`config.mk`:
```
export PLATFORM = asap7
export DESIGN_NAME = dual_issue_decoder
export DESIGN_NICKNAME = d
export VERILOG_FILES = /design/src/rtl/dual_issue_decoder_pkg.sv /design/src/rtl/spu_word_decode.sv /design/src/rtl/dual_issue_decoder.sv
export SDC_FILE = /design/constraint.sdc
export NUM_CORES = 1
export LEC_CHECK = 0
export ABC_AREA = 1
export BUFFER_PORTS_ARGS = -buffer_cell BUFx4_ASAP7_75t_R
export CAP_MARGIN = 5
export CORE_MARGIN = 0.5
export CORE_UTILIZATION = 64
export CORNER = BC
export CTS_BUF_LIST = BUFx4_ASAP7_75t_R BUFx8_ASAP7_75t_R BUFx16f_ASAP7_75t_R
export CTS_CLUSTER_SIZE = 12
export DETAILED_ROUTE_END_ITERATION = 7
export PLACE_DENSITY = 0.89
export RECOVER_POWER = 25
export SKIP_CTS_REPAIR_TIMING = 1
export SYNTH_ARGS = -nofsm -noshare
export SYNTH_HDL_FRONTEND = slang
export SYNTH_SLANG_ARGS = --single-unit
export TNS_END_PERCENT = 1
```
`constraint.sdc`:
```
# times in ps, capacitances in fF
create_clock -name clock -period 940 [get_ports clock]
set_input_delay 94 -clock clock [delete_from_list [all_inputs] [get_ports clock]]
set_output_delay 94 -clock clock [all_outputs]
set_load 0.5 [all_outputs]
```
`src/rtl/dual_issue_decoder_pkg.sv`:
```
// Shared types for the SPU-lite dual-issue front end: opcodes, instruction
// formats, pipe selection, decode records and the prefix-matching lookup.
package dual_issue_decoder_pkg;

  typedef enum logic [4:0] {
    NO_OPERATION_EXECUTE,
    NO_OPERATION_LOAD,
    ADD_WORD,
    AND_WORD,
    SELECT_BITS,
    FLOATING_MULTIPLY_AND_ADD,
    ADD_HALFWORD_IMMEDIATE,
    IMMEDIATE_LOAD_WORD,
    IMMEDIATE_LOAD_ADDRESS,
    SHIFT_LEFT_QUADWORD_BY_BITS_IMMEDIATE,
    ROTATE_QUADWORD_BY_BYTES_IMMEDIATE,
    LOAD_QUADWORD_D,
    STORE_QUADWORD_D,
    BRANCH_RELATIVE
  } opcode_t;

  typedef enum logic [2:0] {RR, RRR, RI7, RI10, RI16, RI18} fmt_t;

  typedef enum logic {EVEN, ODD} pipe_t;

  typedef enum logic {PAIR, HOLD} state_t;

  typedef struct packed {
    opcode_t opcode;
    fmt_t    fmt;
    pipe_t   pipe;
    logic    writes_rt;
    logic    rt_is_source;
  } decode_t;

  typedef struct packed {
    logic [0:6]  ra;
    logic [0:6]  rb;
    logic [0:6]  rc;
    logic [0:6]  rt;
    logic [0:6]  i7;
    logic [0:9]  i10;
    logic [0:15] i16;
    logic [0:17] i18;
  } fields_t;

  // One issue slot: what a pipe sees for a cycle, or what the hold register keeps.
  typedef struct packed {
    opcode_t opcode;
    pipe_t   pipe;
    fields_t f;
  } slot_t;

  localparam decode_t DEC_NOP_EXECUTE = '{opcode: NO_OPERATION_EXECUTE, fmt: RR,
                                          pipe: EVEN, writes_rt: 1'b0,
                                          rt_is_source: 1'b0};

  localparam slot_t SLOT_NOP_E = '{opcode: NO_OPERATION_EXECUTE, pipe: EVEN, f: '0};
  localparam slot_t SLOT_NOP_L = '{opcode: NO_OPERATION_LOAD, pipe: ODD, f: '0};

  function automatic decode_t mk_dec(input opcode_t op, input fmt_t f, input pipe_t p,
                                     input logic wr, input logic src);
    decode_t d;
    d = '{opcode: op, fmt: f, pipe: p, writes_rt: wr, rt_is_source: src};
    return d;
  endfunction

  // Longest prefix wins: the 11-bit opcode space is tried first, then the
  // 9-, 8-, 7- and 4-bit spaces. Anything left over is an even-pipe nop.
  function automatic decode_t lookup(input logic [0:31] w);
    decode_t d;
    logic    hit;
    d   = DEC_NOP_EXECUTE;
    hit = 1'b1;
    case (w[0:10])
      11'b00011000000: d = mk_dec(ADD_WORD, RR, EVEN, 1'b1, 1'b0);
      11'b00011000001: d = mk_dec(AND_WORD, RR, EVEN, 1'b1, 1'b0);
      11'b00111111011: d = mk_dec(SHIFT_LEFT_QUADWORD_BY_BITS_IMMEDIATE, RI7, ODD, 1'b1, 1'b0);
      11'b00111111100: d = mk_dec(ROTATE_QUADWORD_BY_BYTES_IMMEDIATE, RI7, ODD, 1'b1, 1'b0);
      11'b01000000001: d = mk_dec(NO_OPERATION_EXECUTE, RR, EVEN, 1'b0, 1'b0);
      11'b00000000001: d = mk_dec(NO_OPERATION_LOAD, RR, ODD, 1'b0, 1'b0);
      default:         hit = 1'b0;
    endcase
    if (!hit) begin
      hit = 1'b1;
      case (w[0:8])
        9'b010000001: d = mk_dec(IMMEDIATE_LOAD_WORD, RI16, EVEN, 1'b1, 1'b0);
        9'b001100100: d = mk_dec(BRANCH_RELATIVE, RI16, ODD, 1'b0, 1'b0);
        default:      hit = 1'b0;
      endcase
    end
    if (!hit) begin
      hit = 1'b1;
      case (w[0:7])
        8'b00011101: d = mk_dec(ADD_HALFWORD_IMMEDIATE, RI10, EVEN, 1'b1, 1'b0);
        8'b00110100: d = mk_dec(LOAD_QUADWORD_D, RI10, ODD, 1'b1, 1'b0);
        8'b00100100: d = mk_dec(STORE_QUADWORD_D, RI10, ODD, 1'b0, 1'b1);
        default:     hit = 1'b0;
      endcase
    end
    if (!hit) begin
      hit = 1'b1;
      case (w[0:6])
        7'b0100001: d = mk_dec(IMMEDIATE_LOAD_ADDRESS, RI18, EVEN, 1'b1, 1'b0);
        default:    hit = 1'b0;
      endcase
    end
    if (!hit) begin
      case (w[0:3])
        4'b1000: d = mk_dec(SELECT_BITS, RRR, EVEN, 1'b1, 1'b0);
        4'b1110: d = mk_dec(FLOATING_MULTIPLY_AND_ADD, RRR, EVEN, 1'b1, 1'b0);
        default: d = DEC_NOP_EXECUTE;
      endcase
    end
    return d;
  endfunction

endpackage

```
`src/rtl/spu_word_decode.sv`:
```
// Combinational decode of one instruction word: classification, field
// extraction by format, and which register fields the word reads.
module spu_word_decode
  import dual_issue_decoder_pkg::*;
(
  input  logic [0:31] word_i,
  output decode_t     dec_o,
  output fields_t     fields_o,
  output logic        reads_ra_o,
  output logic        reads_rb_o,
  output logic        reads_rc_o,
  output logic        reads_rt_o
);

  decode_t dec;
  fields_t fields;
  logic    rd_ra, rd_rb, rd_rc, rd_rt;

  // Classify, then pull out only the fields the format defines.
  always_comb begin
    dec    = lookup(word_i);
    fields = '0;
    rd_ra  = 1'b0;
    rd_rb  = 1'b0;
    rd_rc  = 1'b0;
    rd_rt  = dec.rt_is_source;
    case (dec.fmt)
      RR: begin
        fields.rb = word_i[11:17];
        fields.ra = word_i[18:24];
        fields.rt = word_i[25:31];
        rd_ra     = 1'b1;
        rd_rb     = 1'b1;
      end
      RRR: begin
        fields.rt = word_i[4:10];
        fields.rb = word_i[11:17];
        fields.ra = word_i[18:24];
        fields.rc = word_i[25:31];
        rd_ra     = 1'b1;
        rd_rb     = 1'b1;
        rd_rc     = 1'b1;
      end
      RI7: begin
        fields.i7 = word_i[11:17];
        fields.ra = word_i[18:24];
        fields.rt = word_i[25:31];
        rd_ra     = 1'b1;
      end
      RI10: begin
        fields.i10 = word_i[8:17];
        fields.ra  = word_i[18:24];
        fields.rt  = word_i[25:31];
        rd_ra      = 1'b1;
      end
      RI16: begin
        fields.i16 = word_i[9:24];
        fields.rt  = word_i[25:31];
      end
      RI18: begin
        fields.i18 = word_i[7:24];
        fields.rt  = word_i[25:31];
      end
      default: fields = '0;
    endcase
    // Nops (including unrecognised words) carry no operands, so they can never
    // create a false RAW dependency or leak garbage onto the issue fields.
    if (dec.opcode == NO_OPERATION_EXECUTE || dec.opcode == NO_OPERATION_LOAD) begin
      fields = '0;
      rd_ra  = 1'b0;
      rd_rb  = 1'b0;
      rd_rc  = 1'b0;
      rd_rt  = 1'b0;
    end
  end

  assign dec_o      = dec;
  assign fields_o   = fields;
  assign reads_ra_o = rd_ra;
  assign reads_rb_o = rd_rb;
  assign reads_rc_o = rd_rc;
  assign reads_rt_o = rd_rt;

endmodule

```
`src/rtl/dual_issue_decoder.sv`:
```
// Dual-issue front end: decodes an instruction pair, steers each word to the
// even or odd pipe, and splits the pair over two cycles on a conflict.
//
//   state | meaning
//   PAIR  | accepting pairs; issues both words, or the older one on a conflict
//   HOLD  | younger word parked in the hold register; issue it, accept nothing
module dual_issue_decoder
  import dual_issue_decoder_pkg::*;
#(
  parameter int PC_WIDTH    = 32,
  parameter int INSTR_WIDTH = 32
) (
  input  logic                     clock,
  input  logic                     reset,
  input  logic                     instr_valid,
  input  logic [0:2*INSTR_WIDTH-1] instr_pair,
  input  logic [0:PC_WIDTH-1]      PC_in,
  input  logic                     stall_in,
  input  logic                     branch_taken,
  output logic                     instr_ready,
  output opcode_t                  ep_opcode,
  output logic [0:6]               ra_ep_address,
  output logic [0:6]               rb_ep_address,
  output logic [0:6]               rc_ep_address,
  output logic [0:6]               rt_ep_address,
  output logic [0:6]               I7_ep,
  output logic [0:9]               I10_ep,
  output logic [0:15]              I16_ep,
  output logic [0:17]              I18_ep,
  output opcode_t                  op_opcode,
  output logic [0:6]               ra_op_address,
  output logic [0:6]               rb_op_address,
  output logic [0:6]               rt_op_address,
  output logic [0:6]               I7_op,
  output logic [0:9]               I10_op,
  output logic [0:15]              I16_op,
  output logic [0:17]              I18_op,
  output logic [0:PC_WIDTH-1]      PC_output
);

  logic [0:INSTR_WIDTH-1] word_a, word_b;
  decode_t dec_a, dec_b;
  fields_t fields_a, fields_b;
  logic    a_reads_ra, a_reads_rb, a_reads_rc, a_reads_rt;
  logic    b_reads_ra, b_reads_rb, b_reads_rc, b_reads_rt;

  assign word_a = instr_pair[0:INSTR_WIDTH-1];
  assign word_b = instr_pair[INSTR_WIDTH:2*INSTR_WIDTH-1];

  spu_word_decode u_dec_a (
    .word_i     (word_a),
    .dec_o      (dec_a),
    .fields_o   (fields_a),
    .reads_ra_o (a_reads_ra),
    .reads_rb_o (a_reads_rb),
    .reads_rc_o (a_reads_rc),
    .reads_rt_o (a_reads_rt)
  );

  spu_word_decode u_dec_b (
    .word_i     (word_b),
    .dec_o      (dec_b),
    .fields_o   (fields_b),
    .reads_ra_o (b_reads_ra),
    .reads_rb_o (b_reads_rb),
    .reads_rc_o (b_reads_rc),
    .reads_rt_o (b_reads_rt)
  );

  slot_t slot_a, slot_b;
  logic  raw_hazard, conflict;

  assign slot_a = '{opcode: dec_a.opcode, pipe: dec_a.pipe, f: fields_a};
  assign slot_b = '{opcode: dec_b.opcode, pipe: dec_b.pipe, f: fields_b};

  // B depends on A if any register B actually reads is the one A writes.
  assign raw_hazard = dec_a.writes_rt &&
                      ((b_reads_ra && (fields_b.ra == fields_a.rt)) ||
                       (b_reads_rb && (fields_b.rb == fields_a.rt)) ||
                       (b_reads_rc && (fields_b.rc == fields_a.rt)) ||
                       (b_reads_rt && (fields_b.rt == fields_a.rt)));
  assign conflict   = (dec_a.pipe == dec_b.pipe) || raw_hazard;

  state_t               state_q, state_d;
  slot_t                ep_q, ep_d, op_q, op_d;
  slot_t                hold_q, hold_d;
  logic [0:PC_WIDTH-1]  hold_pc_q, hold_pc_d;
  logic [0:PC_WIDTH-1]  pc_q, pc_d;

  // Pairing decisions: flush beats stall, stall beats everything else.
  always_comb begin
    state_d   = state_q;
    ep_d      = ep_q;
    op_d      = op_q;
    hold_d    = hold_q;
    hold_pc_d = hold_pc_q;
    pc_d      = pc_q;
    if (branch_taken) begin
      ep_d      = SLOT_NOP_E;
      op_d      = SLOT_NOP_L;
      hold_d    = SLOT_NOP_E;
      hold_pc_d = '0;
      state_d   = PAIR;
    end else if (stall_in) begin
      state_d = state_q;
    end else if (state_q == HOLD) begin
      ep_d = SLOT_NOP_E;
      op_d = SLOT_NOP_L;
      if (hold_q.pipe == EVEN) ep_d = hold_q;
      else                     op_d = hold_q;
      pc_d      = hold_pc_q;
      hold_d    = SLOT_NOP_E;
      hold_pc_d = '0;
      state_d   = PAIR;
    end else if (instr_valid) begin
      ep_d = SLOT_NOP_E;
      op_d = SLOT_NOP_L;
      if (slot_a.pipe == EVEN) ep_d = slot_a;
      else                     op_d = slot_a;
      pc_d = PC_in;
      if (conflict) begin
        hold_d    = slot_b;
        hold_pc_d = PC_in + PC_WIDTH'(4);
        state_d   = HOLD;
      end else begin
        if (slot_b.pipe == EVEN) ep_d = slot_b;
        else                     op_d = slot_b;
      end
    end else begin
      ep_d = SLOT_NOP_E;
      op_d = SLOT_NOP_L;
    end
  end

  // State, hold and issue registers with synchronous active-low reset.
  always_ff @(posedge clock) begin
    if (!reset) begin
      state_q   <= PAIR;
      ep_q      <= SLOT_NOP_E;
      op_q      <= SLOT_NOP_L;
      hold_q    <= SLOT_NOP_E;
      hold_pc_q <= '0;
      pc_q      <= '0;
    end else begin
      state_q   <= state_d;
      ep_q      <= ep_d;
      op_q      <= op_d;
      hold_q    <= hold_d;
      hold_pc_q <= hold_pc_d;
      pc_q      <= pc_d;
    end
  end

  // Ready is a decode of the registered state, gated by this cycle's stall and
  // flush so that a pair is never consumed while either is asserted.
  assign instr_ready = (state_q == PAIR) && !stall_in && !branch_taken;

  assign ep_opcode     = ep_q.opcode;
  assign ra_ep_address = ep_q.f.ra;
  assign rb_ep_address = ep_q.f.rb;
  assign rc_ep_address = ep_q.f.rc;
  assign rt_ep_address = ep_q.f.rt;
  assign I7_ep         = ep_q.f.i7;
  assign I10_ep        = ep_q.f.i10;
  assign I16_ep        = ep_q.f.i16;
  assign I18_ep        = ep_q.f.i18;

  assign op_opcode     = op_q.opcode;
  assign ra_op_address = op_q.f.ra;
  assign rb_op_address = op_q.f.rb;
  assign rt_op_address = op_q.f.rt;
  assign I7_op         = op_q.f.i7;
  assign I10_op        = op_q.f.i10;
  assign I16_op        = op_q.f.i16;
  assign I18_op        = op_q.f.i18;

  assign PC_output = pc_q;

  // The odd pipe has no rc port and A's source set never matters to pairing.
  logic unused_bits;
  assign unused_bits = ^{ep_q.pipe, op_q.pipe, op_q.f.rc, dec_a.fmt, dec_a.rt_is_source,
                         dec_b.fmt, dec_b.writes_rt, a_reads_ra, a_reads_rb,
                         a_reads_rc, a_reads_rt};

endmodule

```
==> results.sh, run 1 <==
export IMPL_clock_latency_ps=75
export IMPL_die_h_microns=22.9
export IMPL_status="finished with violations"
export IMPL_clock_skew_ps=7.52
export IMPL_num_vias=23264
export IMPL_grt_usage_pct=16.7
export IMPL_dpl_hpwl_microns=5500
export IMPL_drt_vias_per_instance=7.80
export IMPL_wl_per_cell_microns=2.49
export IMPL_dieArea_sq_um=523
export IMPL_portBuffers=292
export IMPL_ant_nets=0
export IMPL_grt_overflow=0
export IMPL_required_ps=1002
export IMPL_rsz0062_at_grt="false"
export IMPL_cts_made_buffers=29
export IMPL_nets=2922
export IMPL_crit_arrival_ps=712
export IMPL_syn_area_sq_um=306
export IMPL_power_mw=1.18
export IMPL_cp_start_kind="input port"
export IMPL_tns_ps=0
export IMPL_grt_max_degree=132
export IMPL_m4WireLength_microns=865
export IMPL_whs_path_depth=1
export IMPL_die_w_microns=22.9
export IMPL_peakVddDrop_v=0.00343
export IMPL_start_util_pct=65.0
export IMPL_antennaDiodeCount=0
export IMPL_wl_m3_microns=3770
export IMPL_final_common_cell="INVx1"
export IMPL_row_count=80
export IMPL_leakagePower_nw=213
export IMPL_ys_seq_area_share_pct=29.3
export IMPL_ys_warn_count=1
export IMPL_cts_sinks=308
export IMPL_fin_crit_ps=650
export IMPL_worst_slew_pin_slew_ps=436
export IMPL_dr_first_iter_drc_count=453
export IMPL_power_density_nw_per_um2=3520
export IMPL_synth_area_per_cell_sq_um=0.115
export IMPL_dr_pass1_iters=4
export IMPL_clockRootBuffer="BUFx8"
export IMPL_wirelength_microns=7420
export IMPL_clkTransAtPathRegs_ps=9
export IMPL_synth_cell_type_count=38
export IMPL_tritoncts="done"
export IMPL_drive_gt1_share_pct=25.5
export IMPL_setup_violations_final=0
export IMPL_path_class="in2reg"
export IMPL_grt_pass1_wl_microns=11300
export IMPL_fin_area_sq_um=336
export IMPL_report_final_slew_viol_count=132
export IMPL_coreArea_sq_um=471
export IMPL_h_tree_depth=1
export IMPL_pre_cts_slack_ps=247
export IMPL_hold_violations=0
export IMPL_gp_congestion=0.638
export IMPL_fin_util_pct=71.2
export IMPL_dpl_instance_area_sq_um=327
export IMPL_period_share_pct=69.2
export IMPL_maxSlewHeadroom_pct=-36.4
export IMPL_min_path_type="reg2reg"
export IMPL_crit_path_end_kind="flip-flop"
export IMPL_violations="capacitance limit, slew limit"
export IMPL_final_cell_mix="INVx1, NAND2x1, DFFHQNx1"
export IMPL_detail_route_wirelength_m2_microns=2400
export IMPL_clock_path_buffers=3
export IMPL_syn_inst=2668
export IMPL_grt_pass1_vias=21140
export IMPL_crit_fanout=45
export IMPL_post_route_drc_count=0
export IMPL_fin_ws_ps=290
export IMPL_area_growth_pct=9.65
export IMPL_reg2reg_depth=7
export IMPL_ys_seq_elements=308
export IMPL_maxCapViolCount=1
export IMPL_fmax_mhz=1540
export IMPL_ios=295
## Yosys cell counts (all sizes together)
cell type | count | area share [%]
AND3 | 37 | 1.1
AO32 | 32 | 1.2
OR4 | 16 | 0.53
AOI22 | 54 | 2.6
OR3 | 2 | 0.057
OR5 | 3 | 0.11
OA211 | 40 | 1.5
OAI21 | 85 | 3.2
NOR3 | 10 | 0.52
XNOR2 | 9 | 0.48
TIELO | 1 | 0.014
OAI22 | 74 | 3.5
AND4 | 4 | 0.13
DFFHQN | 308 | 29
XOR2 | 24 | 1.3
NAND2 | 454 | 14
NOR2 | 214 | 6.2
AO21 | 150 | 4.3
NAND3 | 32 | 1.8
OR2 | 8 | 0.23
INV | 464 | 6.7
BUF | 190 | 5.2
AND2 | 81 | 2.3
AOI21 | 230 | 8.8
OA21 | 142 | 4.7
AND5 | 4 | 0.15
## registers in the layout, indices dropped and copies added (netlist names), 16 cells and up
signal and flops:
hold_q 84, PC_output 32, hold_pc_q 32, I18_ep 18, I18_op 18, I16_ep 16, I16_op 16
## worst paths after layout
check                     start       endpoint  slack [ps]
setup / recovery  instr_pair[5]     hold_q[58]         290
hold / removal     hold_pc_q[2]   hold_pc_q[2]          36
setup reg to reg        state_q  hold_pc_q[29]         587
hold reg to reg    hold_pc_q[2]   hold_pc_q[2]          36
## metrics by stage
stage / instances / hold WS (ps)
after floorplan: 2669 / 34.4
after global placement: 2950 / 35.3
after detailed placement: 2950 / 35.9
after CTS: 2981 / 36.2
after global routing: 2981 / 37.0
final: 2981 / 36.1
## where the power goes
part	leakage, nW	internal, mW	switching, mW
registers	50.6	0.509	0.00539
logic	153	0.0830	0.122
clock network	9.06	0.271	0.191
total	213	0.863	0.318
## area by class of cell
| cell class | instances | area, sq um |
|---|---|---|
| Fill cell | 2333 | 136 |
| Timing Repair Buffer | 311 | 31.7 |
| Clock inverter | 1 | 0.0729 |
| Clock buffer | 30 | 8.97 |
| Tie cell | 2 | 0.0875 |
| Tap cell | 160 | 4.67 |
| Inverter | 464 | 20.6 |
| Sequential cell | 308 | 89.8 |
| Multi-Input combinational cell | 1705 | 180 |
## kinds of logic (layout without fill, tap and decap cells)
family	after synthesis	in the layout	share of synthesized area, %
XOR/XNOR	33	33	1.74
buffers and inverters	654	806	11.9
AND/OR/NAND/NOR	865	865	27.1
AO/OA/AOI/OAI	807	807	29.9
other	1	2	0.0143
flip-flops	308	308	29.3
## worst max-delay path, cell delays in order
cell	delay, ps
BUFx4	19
INVx1	15
NAND2x1	16
NOR2x1	11
NAND2x1	7
BUFx3	29
NAND3x2	46
OR2x2	39
OAI21x1	33
NOR2x1	16
NOR2x1	13
NAND2x1	10
NOR2x1	9
NAND2x1	11
NAND2x1	8
OAI21x1	36
NAND2x2	8
BUFx3	43
NAND2x2	45
INVx4	43
BUFx6f	40
NAND2x1	37
AOI21x1	14
## per-layer routing
metal,vias to the layer above,track usage [%]
M6,0,0
M4,314,3.63
M2,12348,36.5
M3,1772,35.6
M1,8828,-
M5,2,5.50
M7,-,0
Power figures use the tool's default switching activity.
==> run 2: changes to the inputs <==
--- a/config.mk
+++ b/config.mk
@@ -5,16 +5,16 @@
 export SDC_FILE = /design/constraint.sdc
 export NUM_CORES = 1
 export LEC_CHECK = 0
-export ABC_AREA = 1
+export ABC_AREA = 0
 export BUFFER_PORTS_ARGS = -buffer_cell BUFx4_ASAP7_75t_R
 export CAP_MARGIN = 5
 export CORE_MARGIN = 0.5
-export CORE_UTILIZATION = 64
+export CORE_UTILIZATION = 59
 export CORNER = BC
 export CTS_BUF_LIST = BUFx4_ASAP7_75t_R BUFx8_ASAP7_75t_R BUFx16f_ASAP7_75t_R
 export CTS_CLUSTER_SIZE = 12
 export DETAILED_ROUTE_END_ITERATION = 7
-export PLACE_DENSITY = 0.89
+export PLACE_DENSITY = 0.84
 export RECOVER_POWER = 25
 export SKIP_CTS_REPAIR_TIMING = 1
 export SYNTH_ARGS = -nofsm -noshare
==> constraint.sdc (replaced) <==
# times in ps, capacitances in fF
create_clock -name clock -period 642 [get_ports clock]
set_input_delay 64.2 -clock clock [delete_from_list [all_inputs] [get_ports clock]]
set_output_delay 64.2 -clock clock [all_outputs]
set_load 0.5 [all_outputs]
==> results.sh, run 2 <==
export IMPL_clock_latency_ps=75
export IMPL_tritoncts="done"
export IMPL_coreArea_sq_um=444
export IMPL_ys_warn_count=1
export IMPL_clock_skew_ps=5.20
export IMPL_wl_per_cell_microns=2.85
export IMPL_synthArstFlopShare_pct=0
export IMPL_grt_usage_pct=17.1
export IMPL_clock_path_buffers=3
export IMPL_setup_violations_final=0
export IMPL_portBuffers=292
export IMPL_grt_pass1_wl_microns=10700
export IMPL_peakVddDrop_v=0.00322
export IMPL_maxCapViolCount=0
export IMPL_tns_ps=0
export IMPL_num_vias=22677
export IMPL_fmax_mhz=2190
export IMPL_critPathSlowestCell="BUFx3"
export IMPL_maxSlewHeadroom_pct=-4.79
export IMPL_gp_congestion=0.590
export IMPL_crit_fanout=56
export IMPL_post_route_drc_count=0
export IMPL_row_count=78
export IMPL_synth_area_leaders="DFFHQNx1, AO32x1, OA211x2"
export IMPL_synth_simple_gate_area_share_pct=22.0
export IMPL_cts_made_buffers=37
export IMPL_final_common_cell="INVx1"
export IMPL_final_cell_count_no_fill=2523
export IMPL_clockRootBuffer="BUFx4"
export IMPL_report_final_slew_viol_count=32
export IMPL_grt_pass1_vias=19620
export IMPL_final_cell_mix="INVx1, BUFx4, DFFHQNx1"
export IMPL_wirelength_microns=7200
export IMPL_period_share_pct=71.2
export IMPL_largest_register_ffs=84
export IMPL_use_m2_pct=39.1
export IMPL_ys_seq_elements=308
export IMPL_antennaDiodeCount=0
export IMPL_leakagePower_nw=193
export IMPL_syn_area_sq_um=263
export IMPL_die_w_microns=22.1
export IMPL_yosys_top_cells_count="INVx1, DFFHQNx1, BUFx2"
export IMPL_drt_vias_per_instance=8.99
export IMPL_cp_start_kind="input port"
export IMPL_ys_flop_type="DFFHQNx1"
export IMPL_syn_inst=2212
export IMPL_clkTransAtPathRegs_ps=11
export IMPL_status="finished with violations"
export IMPL_ant_nets=0
export IMPL_synth_fa_ha_area_share_pct=0
export IMPL_dieArea_sq_um=490
export IMPL_r2r_slack_ps=291
export IMPL_synth_top_area_share_pct=34.1
export IMPL_synth_most_common_cell="INVx1"
export IMPL_synth_area_per_cell_sq_um=0.119
export IMPL_required_ps=707
export IMPL_regMostFlops="hold_q"
export IMPL_area_growth_pct=10.9
export IMPL_ys_seq_area_share_pct=34.1
export IMPL_synth_cell_type_count=43
export IMPL_cpPeakStageDelay_ps=47
export IMPL_dpl_hpwl_microns=5040
export IMPL_grt_max_degree=178
export IMPL_synth_comb_area_leader="compound AO/OA/AOI/OAI gates"
export IMPL_start_util_pct=59.4
export IMPL_cp_top_family="compound AO/OA/AOI/OAI gates"
export IMPL_path_class="in2reg"
export IMPL_ios=295
export IMPL_dp_cells=2461
export IMPL_crit_path_end_kind="flip-flop"
export IMPL_synth_xor_area_share_pct=2.38
export IMPL_grt_overflow=0
export IMPL_min_path_type="in2reg"
export IMPL_drive_gt1_share_pct=35.7
export IMPL_hold_violations=0
export IMPL_crit_arrival_ps=522
export IMPL_critical_path_buf_inv_count=2
export IMPL_fin_crit_ps=457
export IMPL_power_density_nw_per_um2=5520
export IMPL_synth_compound_area_share_pct=29.6
export IMPL_violations="slew limit"
export IMPL_die_h_microns=22.1
export IMPL_yosysTopAreaCell="DFFHQNx1"
export IMPL_m3_usage_pct=34.5
export IMPL_dr_pass1_iters=5
export IMPL_use_m4_pct=5.86
export IMPL_nets=2445
export IMPL_cp_cell_sequence="BUFx4 -> OR4x1 -> OR5x1 -> OA211x2 -> AND3x2 -> AO32x1 -> AO221x1 -> OR5x1 -> OA21x2 -> AO21x2 -> BUFx3 -> NAND2x1 -> OA211x2"
export IMPL_top_usage_layer="M2"
export IMPL_worst_slew_pin_slew_ps=335
export IMPL_cts_sinks=308
export IMPL_dr_first_iter_drc_count=717
export IMPL_h_tree_depth=2
export IMPL_rsz0062_at_grt="false"
[run 2: changes by cell type after synthesis, sizes merged, moves of 29 or more]
cell   before  now
AOI21     230   11
AND3       37  125
NAND2     454  134
OAI22      74    2
AND2       81  146
AOI22      54    4
AO221       0   71
OA211      40  139
AND4        4   67
AO32       32  163
NOR2      214   54
OA21      142  113
OAI21      85   15
INV       464  344
[run 2: path summary, 6_finish.rpt]
check | start | end | cells past startpoint
max | instr_pair[7] | hold_pc_q[2] | 13
min | instr_pair[53] | hold_q[3] | 2
max reg2reg | state_q | hold_q[2] | 7
min reg2reg | hold_q[4] | hold_q[4] | 2
[run 2: layer usage]
metal | wire length (microns) | up-vias
M1 | - | 8146
M2 | 2140 | 11650
M3 | 3450 | 2519
M4 | 1310 | 347
M5 | 282 | 11
M6 | 8 | 4
M7 | 6 | -
[run 2: stage by stage]
step	area (sq um)	hold WS, ps	setup slack (ps)	util (%)	total power [mW]
floorplan	263	46.0	186	-	0.955
global placement	283	47.2	122	63.8	1.02
detailed placement	283	47.2	118	63.8	1.02
CTS	292	13.5	201	65.8	1.61
global route	292	11.9	186	65.8	1.64
finish	292	16.3	185	65.8	1.61
[run 2: cell type report]
| cell class | instances | area [sq um] |
|---|---|---|
| fillers | 2328 | 151 |
| tie cells | 2 | 0.0875 |
| well taps | 156 | 4.55 |
| repair buffers | 306 | 31.2 |
| multi-input cells | 1345 | 142 |
| clock buffers | 58 | 8.84 |
| clock inverters | 4 | 0.233 |
| flip-flops and latches | 308 | 89.8 |
| inverters | 344 | 15.1 |
[run 2: cells by family after synthesis]
kind of cell | count (synthesis)
other | 1
AOI/OAI and AO/OA | 681
xor gates and xnor gates | 39
and+or+nand+nor | 625
DFF | 308
buffers and inverters | 558
[run 2: power breakdown]
group	internal, mW	switching, mW
logic	0.119	0.132
clock network	0.348	0.262
registers	0.742	0.00812
total	1.21	0.403
==> run 3: changes to the inputs <==
--- a/config.mk
+++ b/config.mk
@@ -5,16 +5,16 @@
 export SDC_FILE = /design/constraint.sdc
 export NUM_CORES = 1
 export LEC_CHECK = 0
-export ABC_AREA = 0
+export ABC_AREA = 1
 export BUFFER_PORTS_ARGS = -buffer_cell BUFx4_ASAP7_75t_R
 export CAP_MARGIN = 5
 export CORE_MARGIN = 0.5
-export CORE_UTILIZATION = 59
+export CORE_UTILIZATION = 54
 export CORNER = BC
 export CTS_BUF_LIST = BUFx4_ASAP7_75t_R BUFx8_ASAP7_75t_R BUFx16f_ASAP7_75t_R
 export CTS_CLUSTER_SIZE = 12
 export DETAILED_ROUTE_END_ITERATION = 7
-export PLACE_DENSITY = 0.84
+export PLACE_DENSITY = 0.8
 export RECOVER_POWER = 25
 export SKIP_CTS_REPAIR_TIMING = 1
 export SYNTH_ARGS = -nofsm -noshare
==> constraint.sdc (replaced) <==
# times in ps, capacitances in fF
create_clock -name clock -period 373 [get_ports clock]
set_input_delay 37.3 -clock clock [delete_from_list [all_inputs] [get_ports clock]]
set_output_delay 37.3 -clock clock [all_outputs]
set_load 0.5 [all_outputs]
==> results.sh, run 3 (synthesized netlist as in run 1, its figures left out) <==
export IMPL_whs_ps=1.49
export IMPL_grt_pass1_wl_microns=11700
export IMPL_fmax_mhz=2940
export IMPL_cp_cell_sequence="BUFx4 -> INVx1 -> NOR2x1 -> NAND2x1 -> NOR2x1 -> AND2x2 -> NOR2x1 -> NAND3x2 -> OAI21x1 -> XNOR2x2 -> NAND2x1 -> NOR2x1 -> NAND2x1 -> OAI21x1 -> OAI21x1 -> NAND2x2 -> OAI21x1 -> BUFx6f -> BUFx6f -> NAND2x1 -> AOI21x1"
export IMPL_dpl_hpwl_microns=5950
export IMPL_clockRootBuffer="BUFx8"
export IMPL_grt_pass1_vias=21816
export IMPL_power_density_nw_per_um2=8520
export IMPL_path_class="in2reg"
export IMPL_crit_cells=21
export IMPL_row_count=88
export IMPL_dr_pass1_iters=4
export IMPL_hold_violations=0
export IMPL_maxSlewHeadroom_pct=-3.64
export IMPL_gp_congestion=0.637
export IMPL_die_w_microns=24.8
export IMPL_period_share_pct=91.3
export IMPL_critPathSlowestCell="XNOR2x2"
export IMPL_drt_vias_per_instance=7.54
export IMPL_cp_endpoint="hold_q[12]"
export IMPL_fin_ws_ps=32.3
export IMPL_m4WireLength_microns=1030
export IMPL_min_path_type="in2reg"
export IMPL_cts_sinks=308
export IMPL_critical_path_buf_inv_count=4
export IMPL_grt_max_degree=102
export IMPL_dr_first_iter_drc_count=459
export IMPL_clock_path_buffers=3
export IMPL_power_mw=3.04
export IMPL_startpoint="instr_pair[5]"
export IMPL_dp_cells=3141
export IMPL_fin_area_sq_um=356
export IMPL_report_final_slew_viol_count=21
export IMPL_violations="slew limit"
export IMPL_ios=295
export IMPL_start_util_pct=54.2
export IMPL_final_cell_mix="INVx1, NAND2x1, DFFHQNx1"
export IMPL_setup_violations_final=0
export IMPL_drive_gt1_share_pct=31.0
export IMPL_antennaDiodeCount=0
export IMPL_worst_slew_pin_slew_ps=332
export IMPL_wl_m3_microns=3750
export IMPL_die_h_microns=24.8
export IMPL_clock_skew_ps=9.94
export IMPL_post_route_drc_count=0
export IMPL_r2r_slack_ps=115
export IMPL_clkTransAtPathRegs_ps=10
export IMPL_peakVddDrop_v=0.00495
export IMPL_maxCapViolCount=0
export IMPL_h_tree_depth=1
export IMPL_nets=3121
export IMPL_fin_crit_ps=341
export IMPL_status="finished with violations"
export IMPL_wl_per_cell_microns=2.42
export IMPL_dieArea_sq_um=616
export IMPL_tritoncts="done"
export IMPL_final_common_cell="INVx1"
export IMPL_ant_nets=0
export IMPL_fin_util_pct=63.1
export IMPL_cpPeakStageDelay_ps=31
export IMPL_crit_arrival_ps=395
export IMPL_clock_latency_ps=75
export IMPL_final_cell_count_no_fill=3196
export IMPL_cp_top_family="simple AND/OR/NAND/NOR gates"
export IMPL_portBuffers=292
export IMPL_crit_fanout=19
export IMPL_r2r_start="state_q"
export IMPL_largest_register_ffs=84
export IMPL_r2r_end="PC_output[26]"
export IMPL_wirelength_microns=7730
export IMPL_grt_usage_pct=14.9
export IMPL_dpl_instance_area_sq_um=346
export IMPL_coreArea_sq_um=565
export IMPL_regMostFlops="hold_q"
export IMPL_detail_route_wirelength_m2_microns=2740
export IMPL_rsz0062_at_grt="false"
export IMPL_leakagePower_nw=237
export IMPL_num_vias=24087
export IMPL_crit_path_end_kind="flip-flop"
export IMPL_reg2reg_depth=7
export IMPL_tns_ps=0
export IMPL_required_ps=427
export IMPL_cts_made_buffers=29
export IMPL_cp_start_kind="input port"
export IMPL_grt_overflow=0
export IMPL_area_growth_pct=16.4
export IMPL_pre_cts_slack_ps=-26.3
-- run 3: cell types whose count changed in the layout (fill, tap and decap cells not counted), sizes merged, moves of 63 or more --
cell / change
OAI21: +70
AO221: -71
AO32: -131
AND2: -65
AND4: -63
NOR2: +160
AOI21: +219
BUF: +176
OAI22: +72
INV: +117
OA211: -99
NAND2: +320
AND3: -88
-- run 3: report_power, final --
| group | internal (mW) | switching (mW) |
|---|---|---|
| Sequential | 1.28 | 0.0132 |
| Combinational | 0.247 | 0.324 |
| Clock | 0.684 | 0.488 |
-- run 3: per-layer routing --
layer  up-vias  share of wire (%)  global-route usage (%)
M1        9225                  -                       -
M2       12801                 35                    35.3
M3        1782                 48                    30.1
M4         275                 13                    4.20
M5           4                2.8                    2.56
M6           0              0.013                       0
M7           -                  0                       0
-- run 3: worst min-delay path: stages --
cell and delay (ps):
BUFx4 16, NAND2x1 6, AND3x1 11, OAI21x1 8
AOI21x1 6
-- run 3: worst min path at each step --
stage                              from             to  cells after the start
after floorplan           hold_pc_q[10]  hold_pc_q[10]                      1
after global placement    hold_pc_q[16]  hold_pc_q[16]                      1
after detailed placement  hold_pc_q[16]  hold_pc_q[16]                      1
after CTS                     PC_in[31]  hold_pc_q[31]                      3
after global routing          PC_in[18]  hold_pc_q[18]                      4
final                          PC_in[4]   hold_pc_q[4]                      5
-- run 3: area by class of cell --
cell class	count	area (sq um)
fill	2880	208
multi-input combinational	1705	181
sequential	308	89.8
timing repair buffer	510	51.0
clock buffer	30	8.97
clock inverter	1	0.0729
inverter	464	20.7
tap	176	5.13
tie	2	0.0875
